--- src/rtl/core_pkg.sv ---
// core_pkg: types and constants shared by the instruction-fetch slice.
//   fetch_state_t     - fetch FSM state encoding
//   RESET_PC_DEFAULT  - default PC loaded on reset
//   NOP_INSTR_DEFAULT - default filler instruction (addi x0,x0,0)
//   is_word_aligned() - true when a byte address is a multiple of 4
package core_pkg;

  typedef enum logic [2:0] {
    ST_IDLE,
    ST_REQ,
    ST_WAIT,
    ST_HOLD,
    ST_FAULT
  } fetch_state_t;

  localparam logic [31:0] RESET_PC_DEFAULT  = 32'h0000_0000;
  localparam logic [31:0] NOP_INSTR_DEFAULT = 32'h0000_0013;

  function automatic logic is_word_aligned(input logic [31:0] addr);
    return (addr[1:0] == 2'b00);
  endfunction

endpackage

--- src/rtl/pc_next_calc.sv ---
// pc_next_calc: combinational next-PC selection for the fetch stage.
// Ports:
//   pc         in  32  address of the instruction being consumed
//   pc_src     in  1   1 = branch taken (pc + imm_ext), 0 = fall through (pc + 4)
//   imm_ext    in  32  sign-extended branch offset
//   next_pc    out 32  selected successor address, modulo 2^32
//   pc_plus4   out 32  pc + 4, modulo 2^32
//   misaligned out 1   next_pc is not word aligned
module pc_next_calc
  import core_pkg::*;
(
  input  logic [31:0] pc,
  input  logic        pc_src,
  input  logic [31:0] imm_ext,
  output logic [31:0] next_pc,
  output logic [31:0] pc_plus4,
  output logic        misaligned
);

  logic [31:0] pc_branch;

  // 32-bit sums: the carry out is intentionally dropped so addresses wrap.
  assign pc_plus4   = pc + 32'd4;
  assign pc_branch  = pc + imm_ext;
  assign next_pc    = pc_src ? pc_branch : pc_plus4;
  assign misaligned = ~is_word_aligned(next_pc);

endmodule

--- src/rtl/fetch_unit.sv ---
// fetch_unit: instruction-fetch stage feeding RV32I decode.
// Holds the architectural PC, issues one outstanding request at a time to
// instruction memory, latches the returned word and hands it to decode with
// a valid/stall handshake. Supports flush/redirect and flags misaligned
// fetch targets with a sticky fault.
// Ports:
//   clk, rst_n                 clock, asynchronous active-low reset
//   imem_req/addr/ready        request channel (addr word aligned)
//   imem_rvalid/rdata          response channel
//   Instr, PC, PCPlus4         held instruction and its address to decode
//   instr_valid, stall         decode handshake (consume = valid & ~stall)
//   PCSrc, ImmExt              branch decision/offset for the consumed instr
//   flush, flush_pc            restart fetch at flush_pc (highest priority)
//   fetch_fault                sticky misaligned-target flag
module fetch_unit
  import core_pkg::*;
#(
  parameter logic [31:0] RESET_PC  = RESET_PC_DEFAULT,
  parameter logic [31:0] NOP_INSTR = NOP_INSTR_DEFAULT
) (
  input  logic        clk,
  input  logic        rst_n,
  output logic        imem_req,
  output logic [31:0] imem_addr,
  input  logic        imem_ready,
  input  logic        imem_rvalid,
  input  logic [31:0] imem_rdata,
  output logic [31:0] Instr,
  output logic [31:0] PC,
  output logic [31:0] PCPlus4,
  output logic        instr_valid,
  input  logic        stall,
  input  logic        PCSrc,
  input  logic [31:0] ImmExt,
  input  logic        flush,
  input  logic [31:0] flush_pc,
  output logic        fetch_fault
);

  fetch_state_t state_reg, state_next;
  logic [31:0]  fetch_pc_reg, fetch_pc_next;
  logic [31:0]  pc_reg, pc_next;
  logic [31:0]  instr_reg, instr_next;
  logic         instr_valid_reg, instr_valid_next;
  logic         fault_reg, fault_next;
  // Set while a response belonging to a flushed request is still due; that
  // response is swallowed instead of being latched.
  logic         drain_reg, drain_next;

  logic [31:0]  calc_next_pc;
  logic [31:0]  calc_pc_plus4;
  logic         calc_misaligned;
  logic         accept;
  logic         consume;

  pc_next_calc u_pc_next_calc (
    .pc         (pc_reg),
    .pc_src     (PCSrc),
    .imm_ext    (ImmExt),
    .next_pc    (calc_next_pc),
    .pc_plus4   (calc_pc_plus4),
    .misaligned (calc_misaligned)
  );

  assign accept  = (state_reg == ST_REQ) && imem_ready;
  assign consume = instr_valid_reg && !stall;

  always_ff @(posedge clk or negedge rst_n) begin
    if (!rst_n) begin
      state_reg       <= ST_IDLE;
      fetch_pc_reg    <= RESET_PC;
      pc_reg          <= RESET_PC;
      instr_reg       <= NOP_INSTR;
      instr_valid_reg <= 1'b0;
      fault_reg       <= 1'b0;
      drain_reg       <= 1'b0;
    end else begin
      state_reg       <= state_next;
      fetch_pc_reg    <= fetch_pc_next;
      pc_reg          <= pc_next;
      instr_reg       <= instr_next;
      instr_valid_reg <= instr_valid_next;
      fault_reg       <= fault_next;
      drain_reg       <= drain_next;
    end
  end

  always_comb begin
    state_next       = state_reg;
    fetch_pc_next    = fetch_pc_reg;
    pc_next          = pc_reg;
    instr_next       = instr_reg;
    instr_valid_next = instr_valid_reg;
    fault_next       = fault_reg;
    drain_next       = drain_reg;

    if (flush) begin
      instr_valid_next = 1'b0;
      instr_next       = NOP_INSTR;
      fetch_pc_next    = flush_pc;
      // A request is still in flight if we are waiting without its response
      // arriving now, if one is accepted this very cycle, or if a drained
      // response is still owed while parked in FAULT.
      drain_next = ((state_reg == ST_WAIT) && !imem_rvalid) ||
                   accept ||
                   ((state_reg == ST_FAULT) && drain_reg && !imem_rvalid);
      if (!is_word_aligned(flush_pc)) begin
        fault_next = 1'b1;
        state_next = ST_FAULT;
      end else begin
        fault_next = 1'b0;
        state_next = drain_next ? ST_WAIT : ST_REQ;
      end
    end else begin
      case (state_reg)
        ST_IDLE: begin
          state_next = ST_REQ;
        end
        ST_REQ: begin
          if (imem_ready) begin
            state_next = ST_WAIT;
          end
        end
        ST_WAIT: begin
          if (imem_rvalid) begin
            if (drain_reg) begin
              drain_next = 1'b0;
              state_next = ST_REQ;
            end else begin
              instr_next       = imem_rdata;
              pc_next          = fetch_pc_reg;
              instr_valid_next = 1'b1;
              state_next       = ST_HOLD;
            end
          end
        end
        ST_HOLD: begin
          if (consume) begin
            instr_valid_next = 1'b0;
            instr_next       = NOP_INSTR;
            if (calc_misaligned) begin
              fault_next = 1'b1;
              state_next = ST_FAULT;
            end else begin
              fetch_pc_next = calc_next_pc;
              state_next    = ST_REQ;
            end
          end
        end
        ST_FAULT: begin
          // Only a flush or reset leaves FAULT; just retire a stale response.
          if (drain_reg && imem_rvalid) begin
            drain_next = 1'b0;
          end
        end
        default: begin
          state_next = ST_IDLE;
        end
      endcase
    end
  end

  assign imem_req    = (state_reg == ST_REQ);
  assign imem_addr   = fetch_pc_reg;
  // instr_reg is forced to NOP whenever no valid instruction is held.
  assign Instr       = instr_reg;
  assign PC          = pc_reg;
  assign PCPlus4     = calc_pc_plus4;
  assign instr_valid = instr_valid_reg;
  assign fetch_fault = fault_reg;

endmodule

--- config.mk ---
export PLATFORM = asap7
export DESIGN_NAME = fetch_unit
export DESIGN_NICKNAME = d
export VERILOG_FILES = /design/src/rtl/core_pkg.sv /design/src/rtl/pc_next_calc.sv /design/src/rtl/fetch_unit.sv
export SDC_FILE = /design/constraint.sdc
export NUM_CORES = 1
export LEC_CHECK = 0
export BUFFER_PORTS_ARGS = -buffer_cell BUFx2_ASAP7_75t_R
export CORE_AREA = 1 1 21.3 21.5
export CORNER = BC
export CTS_CLUSTER_SIZE = 20
export DETAILED_ROUTE_END_ITERATION = 16
export DIE_AREA = 0 0 22.3 22.5
export PLACE_DENSITY = 0.6
export SLEW_MARGIN = 25
export SYNTH_ARGS = -nofsm -noshare
export SYNTH_HDL_FRONTEND = slang
export SYNTH_SLANG_ARGS = --single-unit
--- constraint.sdc ---
# times in ps, capacitances in fF
create_clock -name clk -period 437 [get_ports clk]
set_clock_uncertainty 15 [all_clocks]
set_input_delay 43.7 -clock clk [delete_from_list [all_inputs] [get_ports clk]]
set_output_delay 43.7 -clock clk [all_outputs]
set_load 2 [all_outputs]
==> out/summary.txt, run 1 <==
status: finished, final reports clean
IO Port Bufs: 233
die width: 22.3 um
Final Net Count: 1,462
Slew @ Worst Pin: 165 ps
Layout fillers: 2,048
Hold Crit Depth: 4
GP Congestion: 0.597
Tcrit/Tclk final: 0.926
Netlist cell types: 46
r2r worst-path depth: 9
Rows: 75
die area: 502 um^2
Lkg Pwr: 85.1 nW
layout cell share with drive strength beyond 1: 0.483
# DRC: 0
synth top area cells: DFFASRHQNx1, XNOR2x2, OA21x2
Yosys Warn Count: 1
share of the synthesized area in the top cell type: 0.318
Max-slew headroom: 0.486
pwr/cell area: 15,600 nW/um^2
Core ar.: 410 um^2
Cell Area, Synth: 121 um^2
RSZ-0062 raised after global routing: no
Synth async-reset ratio: 1.00
dpl hpwl: 2990 um
largest area contributor in the netlist: DFFASRHQNx1
CTS tree: built
routed via count: 10,900
Gate Count Post-Synth: 939
Vias/cell: 7.20
I/O Pins: 234
Area Growth Syn to Fin: 27.7%
WS Path Type: reg2out
CP Max Fanout: 8
Worst VDD drop: 3.47 mV
CTS H-Tree Depth: 3
Primary FF master, synth: DFFASRHQNx1
commonest cells after routing, fill and taps aside: BUFx2, INVx1, DFFASRHQNx1, TIEHIx1, AO21x1
clock-pin slew on the worst setup and hold paths: 24 ps
largest net degree at the start of global routing: 52
#FFs+latches synth: 102
gr usage total: 0.0921
Clock Tree Buf Depth: 2
Initial Utilization: 0.296
Crit. End Element: output pin
fin crit period: 404 ps
DRT antenna net count: 0
commonest non-fill, non-tap cell in the layout: BUFx2
DIE HEIGHT: 22.5 um
Critical Path Start Type: register
first-pass GRT wire length: 5740 um
worst min-delay path category: in2reg
dpl ws: 88.0 ps
fmax: 2470 MHz
root buffer cell: BUFx4
GRT Residual Overflow: 0
Mapped Avg Cell Area: 0.129 um^2
maxcap violations: 0
Final setup viols: 0
DR pass1 iterations: 4
# Post-CTS Setup Buffers: 0
WL per Instance: 2.56 um
cts bufs inserted: 9
clock latency on the worst-skew pair: 56 ps
# clock sinks: 102
Arr. time, crit path: 346 ps
CP required: 378 ps
Routed WL: 3880 um
Worst Slack Setup Final: 32.5 ps
# diodes: 0
number of global-route vias before repair: 9,824
DR iter-0 viols: 343
final-report max-slew violation count: 0
Hold Violations, Final: 0
sequential-to-total area share from yosys stat: 0.318
final setup TNS: 0 ps
-- cells by family after synthesis --
group	Yosys count	share of synthesized area
AOI/OAI and AO/OA	297	0.293
and+or+nand+nor	270	0.201
buffers and inverters	186	0.0798
DFF	102	0.318
xor gates and xnor gates	72	0.0953
adders and majority gates	11	0.0125
other	1	0.000360
-- repair_timing --
item                                    CTS  global route
endpoints found under the setup margin    0             0
hold buffers                            102             6
endpoints found under the hold margin    64            25
resized for setup                         0             0
-- worst max-delay path, cell delays in order (launching register included) --
cell         delay, ps
DFFASRHQNx1         63
OR5x2               52
OR3x2               35
OR3x1               43
OR3x2               37
OR2x2               19
XNOR2x2             21
BUFx2               15
-- worst paths after layout --
check	to	start	slack (ps)
max in group asynchronous	Instr[3]$_DFFE_PN0P_	rst_n	346
max	PCPlus4[28]	PC[3]$_DFFE_PN0P_	33
max reg2reg	imem_addr[31]$_DFFE_PN0P_	PC[3]$_DFFE_PN0P_	83
min	imem_addr[25]$_DFFE_PN0P_	flush_pc[25]	3
min reg2reg	Instr[0]$_DFFE_PN1P_	Instr[0]$_DFFE_PN1P_	24
min in group asynchronous	PC[0]$_DFFE_PN0P_	rst_n	7
-- routing by layer --
layer | part of all wire | GRT usage | vias to the layer above | wire length (um)
M6 | 0 | 0 | 0 | 0
M5 | 0.039 | 0.0244 | 0 | 150
M7 | 0 | 0 | - | 0
M3 | 0.48 | 0.181 | 770 | 1850
M1 | - | - | 4001 | -
M4 | 0.11 | 0.0350 | 121 | 414
M2 | 0.38 | 0.210 | 5995 | 1470
-- area by class of cell --
class	count	area, um^2	area share
clock buffer	9	0.919	0.00592
clock inverter	6	1.08	0.00695
tap	150	4.37	0.0282
multi-input combinational	650	73.1	0.471
sequential	102	38.7	0.249
timing repair buffer	354	26.5	0.171
inverter	139	6.09	0.0393
tie	102	4.46	0.0287
-- per-stage QoR --
stage                     utilization  hold slack, ps  area, um^2  instances  power [mW]
after CTS                       0.376          0.0552         154       1504        2.42
after floorplan                     -            2.91         126       1040        1.85
after global placement          0.353            23.2         145       1387        2.19
final                           0.378            3.14         155       1512        2.42
after detailed placement        0.353            24.1         145       1387        2.20
after global routing            0.378           0.350         155       1512        2.51
-- cell usage after synthesis (all sizes together) (18+ instances only) --
cell       instances
OR2               26
AO21              70
OR3               38
OA21              64
AND3              44
DFFASRHQN        102
AND2              61
BUF               47
OA211             34
XNOR2             61
NOR2              18
AO32              32
NAND2             59
INV              139
-- where the power goes --
part / total (mW) / switching [mW] / internal [mW]
clock: 0.203 / 0.140 / 0.0624
combinational: 1.68 / 0.833 / 0.849
sequential: 0.533 / 0.114 / 0.419
total: 2.42 / 1.09 / 1.33
(Power assumes the default switching activity.)
==> inputs of run 2 (changes only) <==
- SETUP_SLACK_MARGIN: unset -> 50.0
==> run 2 against run 1 <==
Net effect:
- clock power about the same
- combinational power about the same
- sequential power shrank 1%
- global-route usage about the same
- die area stayed put
- via count up 0.41%
- sequential cell count is the same
- critical path depth unchanged
- cell count increased by 0.40%
- largest power group unchanged
==> out/summary.txt, run 2 (synthesis gave the netlist of run 1 again) <==
status: finished, final reports clean
die width: 22.3 um (unchanged)
busiest grt layer: M2
number of global-route vias before repair: 9,842 (+0.18%)
final-report max-slew violation count: 0 (unchanged)
Hold Violations, Final: 0 (unchanged)
NetSw: 1.09 mW (+0.42%)
Rows: 75 (unchanged)
M3 wire length: 1850 um (+0.33%)
IO Port Bufs: 233 (unchanged)
RSZ-0062 raised after global routing: no
CP required: 378 ps (about the same)
GR M3 Demand/Resource: 0.181 (+0.000475)
clock-pin slew on the worst setup and hold paths: 26 ps (+2 ps)
first-pass GRT wire length: 5750 um (+0.14%)
DR iter-0 viols: 326 (-5.0%)
Clock Tree Buf Depth: 2 (unchanged)
fin crit period: 376 ps (-28.5 ps)
Worst VDD drop: 3.47 mV (about the same)
CP Cell Sequence: OR5x2, OR3x2, OR3x2, OR3x2, OR2x2, XNOR2x2, BUFx2
Max-slew headroom: 0.488 (+0.00254)
GRT M2 Usage: 0.210 (about the same)
DRT antenna net count: 0 (unchanged)
Vias/cell: 7.20 (about the same)
WS Path Type: reg2out
Slowest Stage Delay on Critical Path: 48 ps (-15 ps)
# DRC: 0 (unchanged)
dpl hpwl: 2990 um (unchanged)
pwr/cell area: 15,600 nW/um^2 (+0.29%)
M4 Use GR: 0.0350 (unchanged)
final setup TNS: 0 ps (unchanged)
clock latency on the worst-skew pair: 55 ps (about the same)
CTS tree: built
CP Max Fanout: 8 (unchanged)
Final Net Count: 1,468 (+0.41%)
Core ar.: 410 um^2 (unchanged)
switching share of power: 0.449 (-0.000943)
Tcrit/Tclk final: 0.860 (-0.0652)
worst min-delay path category: in2reg
GP Congestion: 0.597 (unchanged)
cts bufs inserted: 9 (unchanged)
Comb pwr share: 0.701 (+0.005)
Internal: 1.34 mW (+0.81%)
I/O Pins: 234 (unchanged)
Routed WL: 3890 um (+0.41%)
Initial Utilization: 0.296 (unchanged)
commonest non-fill, non-tap cell in the layout: BUFx2
root buffer cell: BUFx4
routed length on M2: 1480 um (+0.75%)
Area Growth Syn to Fin: 28.2%
# diodes: 0 (unchanged)
WL per Instance: 2.57 um (about the same)
Arr. time, crit path: 317 ps (-28 ps)
critical path's top delay family: simple AND/OR/NAND/NOR gates
Worst Hold Slack: 3.18 ps (+0.0324 ps)
maxcap violations: 0 (unchanged)
fmax: 2660 MHz (+7.6%)
DR pass1 iterations: 5 (+1)
sequential power share: 0.216 (-0.004)
CTS H-Tree Depth: 3 (unchanged)
Final setup viols: 0 (unchanged)
Worst path slowest cell: OR5x2
clock power share: 0.083 (about the same)
critical path buffer and inverter count: 1 (unchanged)
Crit. End Element: output pin
layout cell share with drive strength beyond 1: 0.486 (+0.00300)
Critical Path Most Common Cell: OR3x2
# clock sinks: 102 (unchanged)
GRT Residual Overflow: 0 (unchanged)
routed wl M4: 409 um (-1.2%)
commonest cells after routing, fill and taps aside: BUFx2, INVx1, DFFASRHQNx1, TIEHIx1, AO21x1
Lkg Pwr: 85.7 nW (+0.68%)
Slew @ Worst Pin: 164 ps (-0.813 ps)
utilization after layout: 0.380 (+0.00131)
routed via count: 10,900 (+0.41%)
Critical Path Start Type: register
largest net degree at the start of global routing: 52 (unchanged)
DIE HEIGHT: 22.5 um (unchanged)
die area: 502 um^2 (unchanged)
gr usage total: 0.0922 (+0.000123)
[run 2: cell count changes in the layout (fill, tap and decap cells not counted), sizes merged]
| cell | change |
|---|---|
| BUF | +6 |
[run 2: timing repair]
item                                    4_1_cts  5_1_grt
hold buffers                                102        6
gates cloned                                  0        0
hold endpoints to repair                     64       25
endpoints found under the setup margin        3        2
setup buffers                                 3        3
pin swaps                                     0        2
gates resized for setup                       1        0
[run 2: power by group through the flow]
| stage | clock network, mW | registers (mW) | logic, mW |
|---|---|---|---|
| after detailed placement | 0 | 0.543 | 1.65 |
| after floorplan | 0 | 0.510 | 1.34 |
| final | 0.203 | 0.526 | 1.71 |
| after CTS | 0.206 | 0.526 | 1.70 |
| after global routing | 0.216 | 0.533 | 1.77 |
| after global placement | 0 | 0.541 | 1.65 |
[run 2: area by class of cell]
cell class	instances	area, um^2
Sequential cell	102	38.7
Inverter	139	6.09
Fill cell	2046	254
Tap cell	150	4.37
Timing Repair Buffer	360	27.0
Multi-Input combinational cell	650	73.1
Clock buffer	9	0.919
Clock inverter	6	1.08
Tie cell	102	4.46
[run 2: metal layers]
layer / vias up / share of wire
M7: - / 0
M6: 0 / 0
M5: 0 / 0.040
M4: 117 / 0.11
M3: 761 / 0.48
M2: 6041 / 0.38
M1: 4013 / -
[run 2: worst min-delay path: cells and delay by family]
kind / cells / cell delay, ps
buffers and inverters: 3 / 30
AO/OA/AOI/OAI: 1 / 12
[run 2: worst paths after layout]
path / startpoint / to / slack [ps] / cells past startpoint
worst max-delay path: PC[2]$_DFFE_PN0P_ / PCPlus4[28] / 61 / 7
worst min-delay path: flush_pc[25] / imem_addr[25]$_DFFE_PN0P_ / 3 / 4
worst max register to register: PC[0]$_DFFE_PN0P_ / imem_addr[12]$_DFFE_PN0P_ / 84 / 10
worst min register to register: Instr[0]$_DFFE_PN1P_ / Instr[0]$_DFFE_PN1P_ / 24 / 1
max in group asynchronous: rst_n / imem_addr[22]$_DFFE_PN0P_ / 345 / 5
min in group asynchronous: rst_n / PC[0]$_DFFE_PN0P_ / 7 / 4
[run 2: metrics by stage]
stage               total power, mW  cells  worst slack (ps)  area [um^2]
global route                   2.52   1518              50.8          156
CTS                            2.43   1507              51.0          154
floorplan                      1.85   1040               107          126
detailed placement             2.20   1387              88.0          145
finish                         2.43   1518              61.0          156
global placement               2.19   1387              92.2          145
==> inputs of run 3 (changes only) <==
- BUFFER_PORTS_ARGS: -buffer_cell BUFx2_ASAP7_75t_R -> -buffer_cell BUFx4_ASAP7_75t_R
==> run 3 against run 2 <==
Net effect:
- die area unchanged
- largest cell class unchanged
- cell area rose by 2.0%
- first-iteration DRC count is 13% lower
- fmax grew 0.79%
- utilization is 0.74 points higher
- worst setup slack better by 2.9 ps
- critical path type unchanged
- sequential cell count did not move
- total power is 4.1% higher
- cell count down 3.2%
==> out/summary.txt, run 3 (synthesis gave the netlist of run 1 again) <==
Arr. time, crit path: 314 ps (-3 ps)
CTS H-Tree Depth: 3 (unchanged)
Clock Tree Buf Depth: 2 (unchanged)
I/O Pins: 234 (unchanged)
M3 wire length: 1830 um (-1.3%)
routed via count: 10,700 (-1.8%)
placed cell count: 1,385 (-0.14%)
die area: 502 um^2 (unchanged)
first-pass GRT wire length: 5650 um (-1.7%)
Max-slew headroom: 0.504 (+0.0161)
Routed WL: 3820 um (-2.0%)
routed wl M4: 430 um (+5.1%)
Slew @ Worst Pin: 159 ps (-5.14 ps)
DR pass1 iterations: 4 (-1)
gr usage total: 0.0903 (-0.00197)
CP Max Fanout: 6 (-2)
final setup TNS: 0 ps (unchanged)
Vias/cell: 7.30 (+1.4%)
worst min-delay path category: in2reg
IO Port Bufs: 233 (unchanged)
largest net degree at the start of global routing: 78 (+50%)
Worst VDD drop: 3.33 mV (-4.0%)
# DRC: 0 (unchanged)
die width: 22.3 um (unchanged)
Tcrit/Tclk final: 0.854 (-0.00675)
WS Path Type: reg2out
clock latency on the worst-skew pair: 54 ps (-2 ps)
Worst Slack Setup Final: 63.9 ps (+2.95 ps)
GP Congestion: 0.591 (-1.0%)
maxcap violations: 0 (unchanged)
Hold Violations, Final: 0 (unchanged)
Worst Hold Slack: 4.04 ps (+0.861 ps)
fin cells: 1,469 (-3.2%)
DIE HEIGHT: 22.5 um (unchanged)
Lkg Pwr: 91.6 nW (+7.0%)
root buffer cell: BUFx4
fin crit period: 373 ps (-2.95 ps)
fmax: 2680 MHz (+0.79%)
commonest cells after routing, fill and taps aside: BUFx4, INVx1, DFFASRHQNx1, TIEHIx1, AO21x1
Final setup viols: 0 (unchanged)
Critical Path Start Type: register
utilization after layout: 0.387 (+0.00743)
RSZ-0062 raised after global routing: no
Core ar.: 410 um^2 (unchanged)
status: finished, final reports clean
final-report max-slew violation count: 0 (unchanged)
commonest non-fill, non-tap cell in the layout: BUFx4
# diodes: 0 (unchanged)
DRT antenna net count: 0 (unchanged)
Layout fillers: 2,074 (+1.4%)
CTS tree: built
GRT Residual Overflow: 0 (unchanged)
pwr/cell area: 16,000 nW/um^2 (+2.1%)
final instance area: 159 um^2 (+2.0%)
Placed Area: 151 um^2 (+4.6%)
routed length on M2: 1430 um (-3.2%)
WL per Instance: 2.60 um (+1.3%)
Total Power: 2.53 mW (+4.1%)
DR iter-0 viols: 282 (-13%)
dpl ws: 88.6 ps (+0.579 ps)
Initial Utilization: 0.296 (unchanged)
Crit. End Element: output pin
Final Net Count: 1,419 (-3.3%)
# clock sinks: 102 (unchanged)
number of global-route vias before repair: 9,650 (-2.0%)
dpl hpwl: 2970 um (-0.69%)
CP required: 378 ps (about the same)
layout cell share with drive strength beyond 1: 0.467 (-0.0191)
Area Growth Syn to Fin: 30.7%
Rows: 75 (unchanged)
clock-pin slew on the worst setup and hold paths: 26 ps (about the same)
cts bufs inserted: 9 (unchanged)
Reg2Reg Setup Slack: 87 ps (+3 ps)
-- run 3: changes by cell type in the layout (fill, tap and decap cells not counted) --
cell	before	now
BUFx12	0	1
BUFx16f	2	1
BUFx2	341	61
BUFx3	16	15
BUFx4	9	242
INVx3	0	2
INVx4	2	1
INVx5	2	0
-- run 3: worst max-delay path, cell delays in order (launching register included) --
cell	delay, ps
DFFASRHQNx1	46
OR5x2	50
OR3x2	35
OR3x2	33
BUFx3	19
OR4x1	30
XNOR2x1	18
BUFx4	22
-- run 3: routing by layer --
layer / up-vias / track usage / part of all wire
M1: 3915 / - / -
M2: 6021 / 0.206 / 0.37
M3: 680 / 0.179 / 0.48
M4: 115 / 0.0349 / 0.11
M5: 0 / 0.0209 / 0.034
M6: 0 / 0 / 0
M7: - / 0 / 0
-- run 3: report_power, final --
part	internal [mW]	switching [mW]	leakage, nW	total (mW)
Sequential	0.419	0.105	11.7	0.524
Combinational	0.961	0.840	78.7	1.80
Clock	0.0749	0.133	1.31	0.208
Total	1.46	1.08	91.6	2.53
-- run 3: path summary, 6_finish.rpt --
check	from	endpoint	depth (start not counted)
setup / recovery	PC[6]$_DFFE_PN0P_	PCPlus4[25]	7
hold / removal	flush_pc[29]	imem_addr[29]$_DFFE_PN0P_	4
setup reg to reg	PC[0]$_DFFE_PN0P_	imem_addr[14]$_DFFE_PN0P_	11
hold reg to reg	Instr[0]$_DFFE_PN1P_	Instr[0]$_DFFE_PN1P_	1
max in group asynchronous	rst_n	PC[25]$_DFFE_PN0P_	5
min in group asynchronous	rst_n	Instr[12]$_DFFE_PN0P_	4
-- run 3: timing repair --
item | 4_1_cts | 5_1_grt
hold buffers | 56 | 5
setup endpoints to repair | 6 | 1
endpoints found under the hold margin | 70 | 12
setup buffers | 4 | 3
pin swaps | 0 | 1
gates resized for setup | 1 | 0
-- run 3: area by class of cell --
type	instances	area, um^2	share of cell area
Clock buffer	10	1.15	0.00725
Sequential cell	102	38.7	0.244
Timing Repair Buffer	311	30.0	0.189
Multi-Input combinational cell	650	73.1	0.460
Tap cell	150	4.37	0.0275
Clock inverter	5	0.933	0.00588
Inverter	139	6.09	0.0384
Tie cell	102	4.46	0.0281
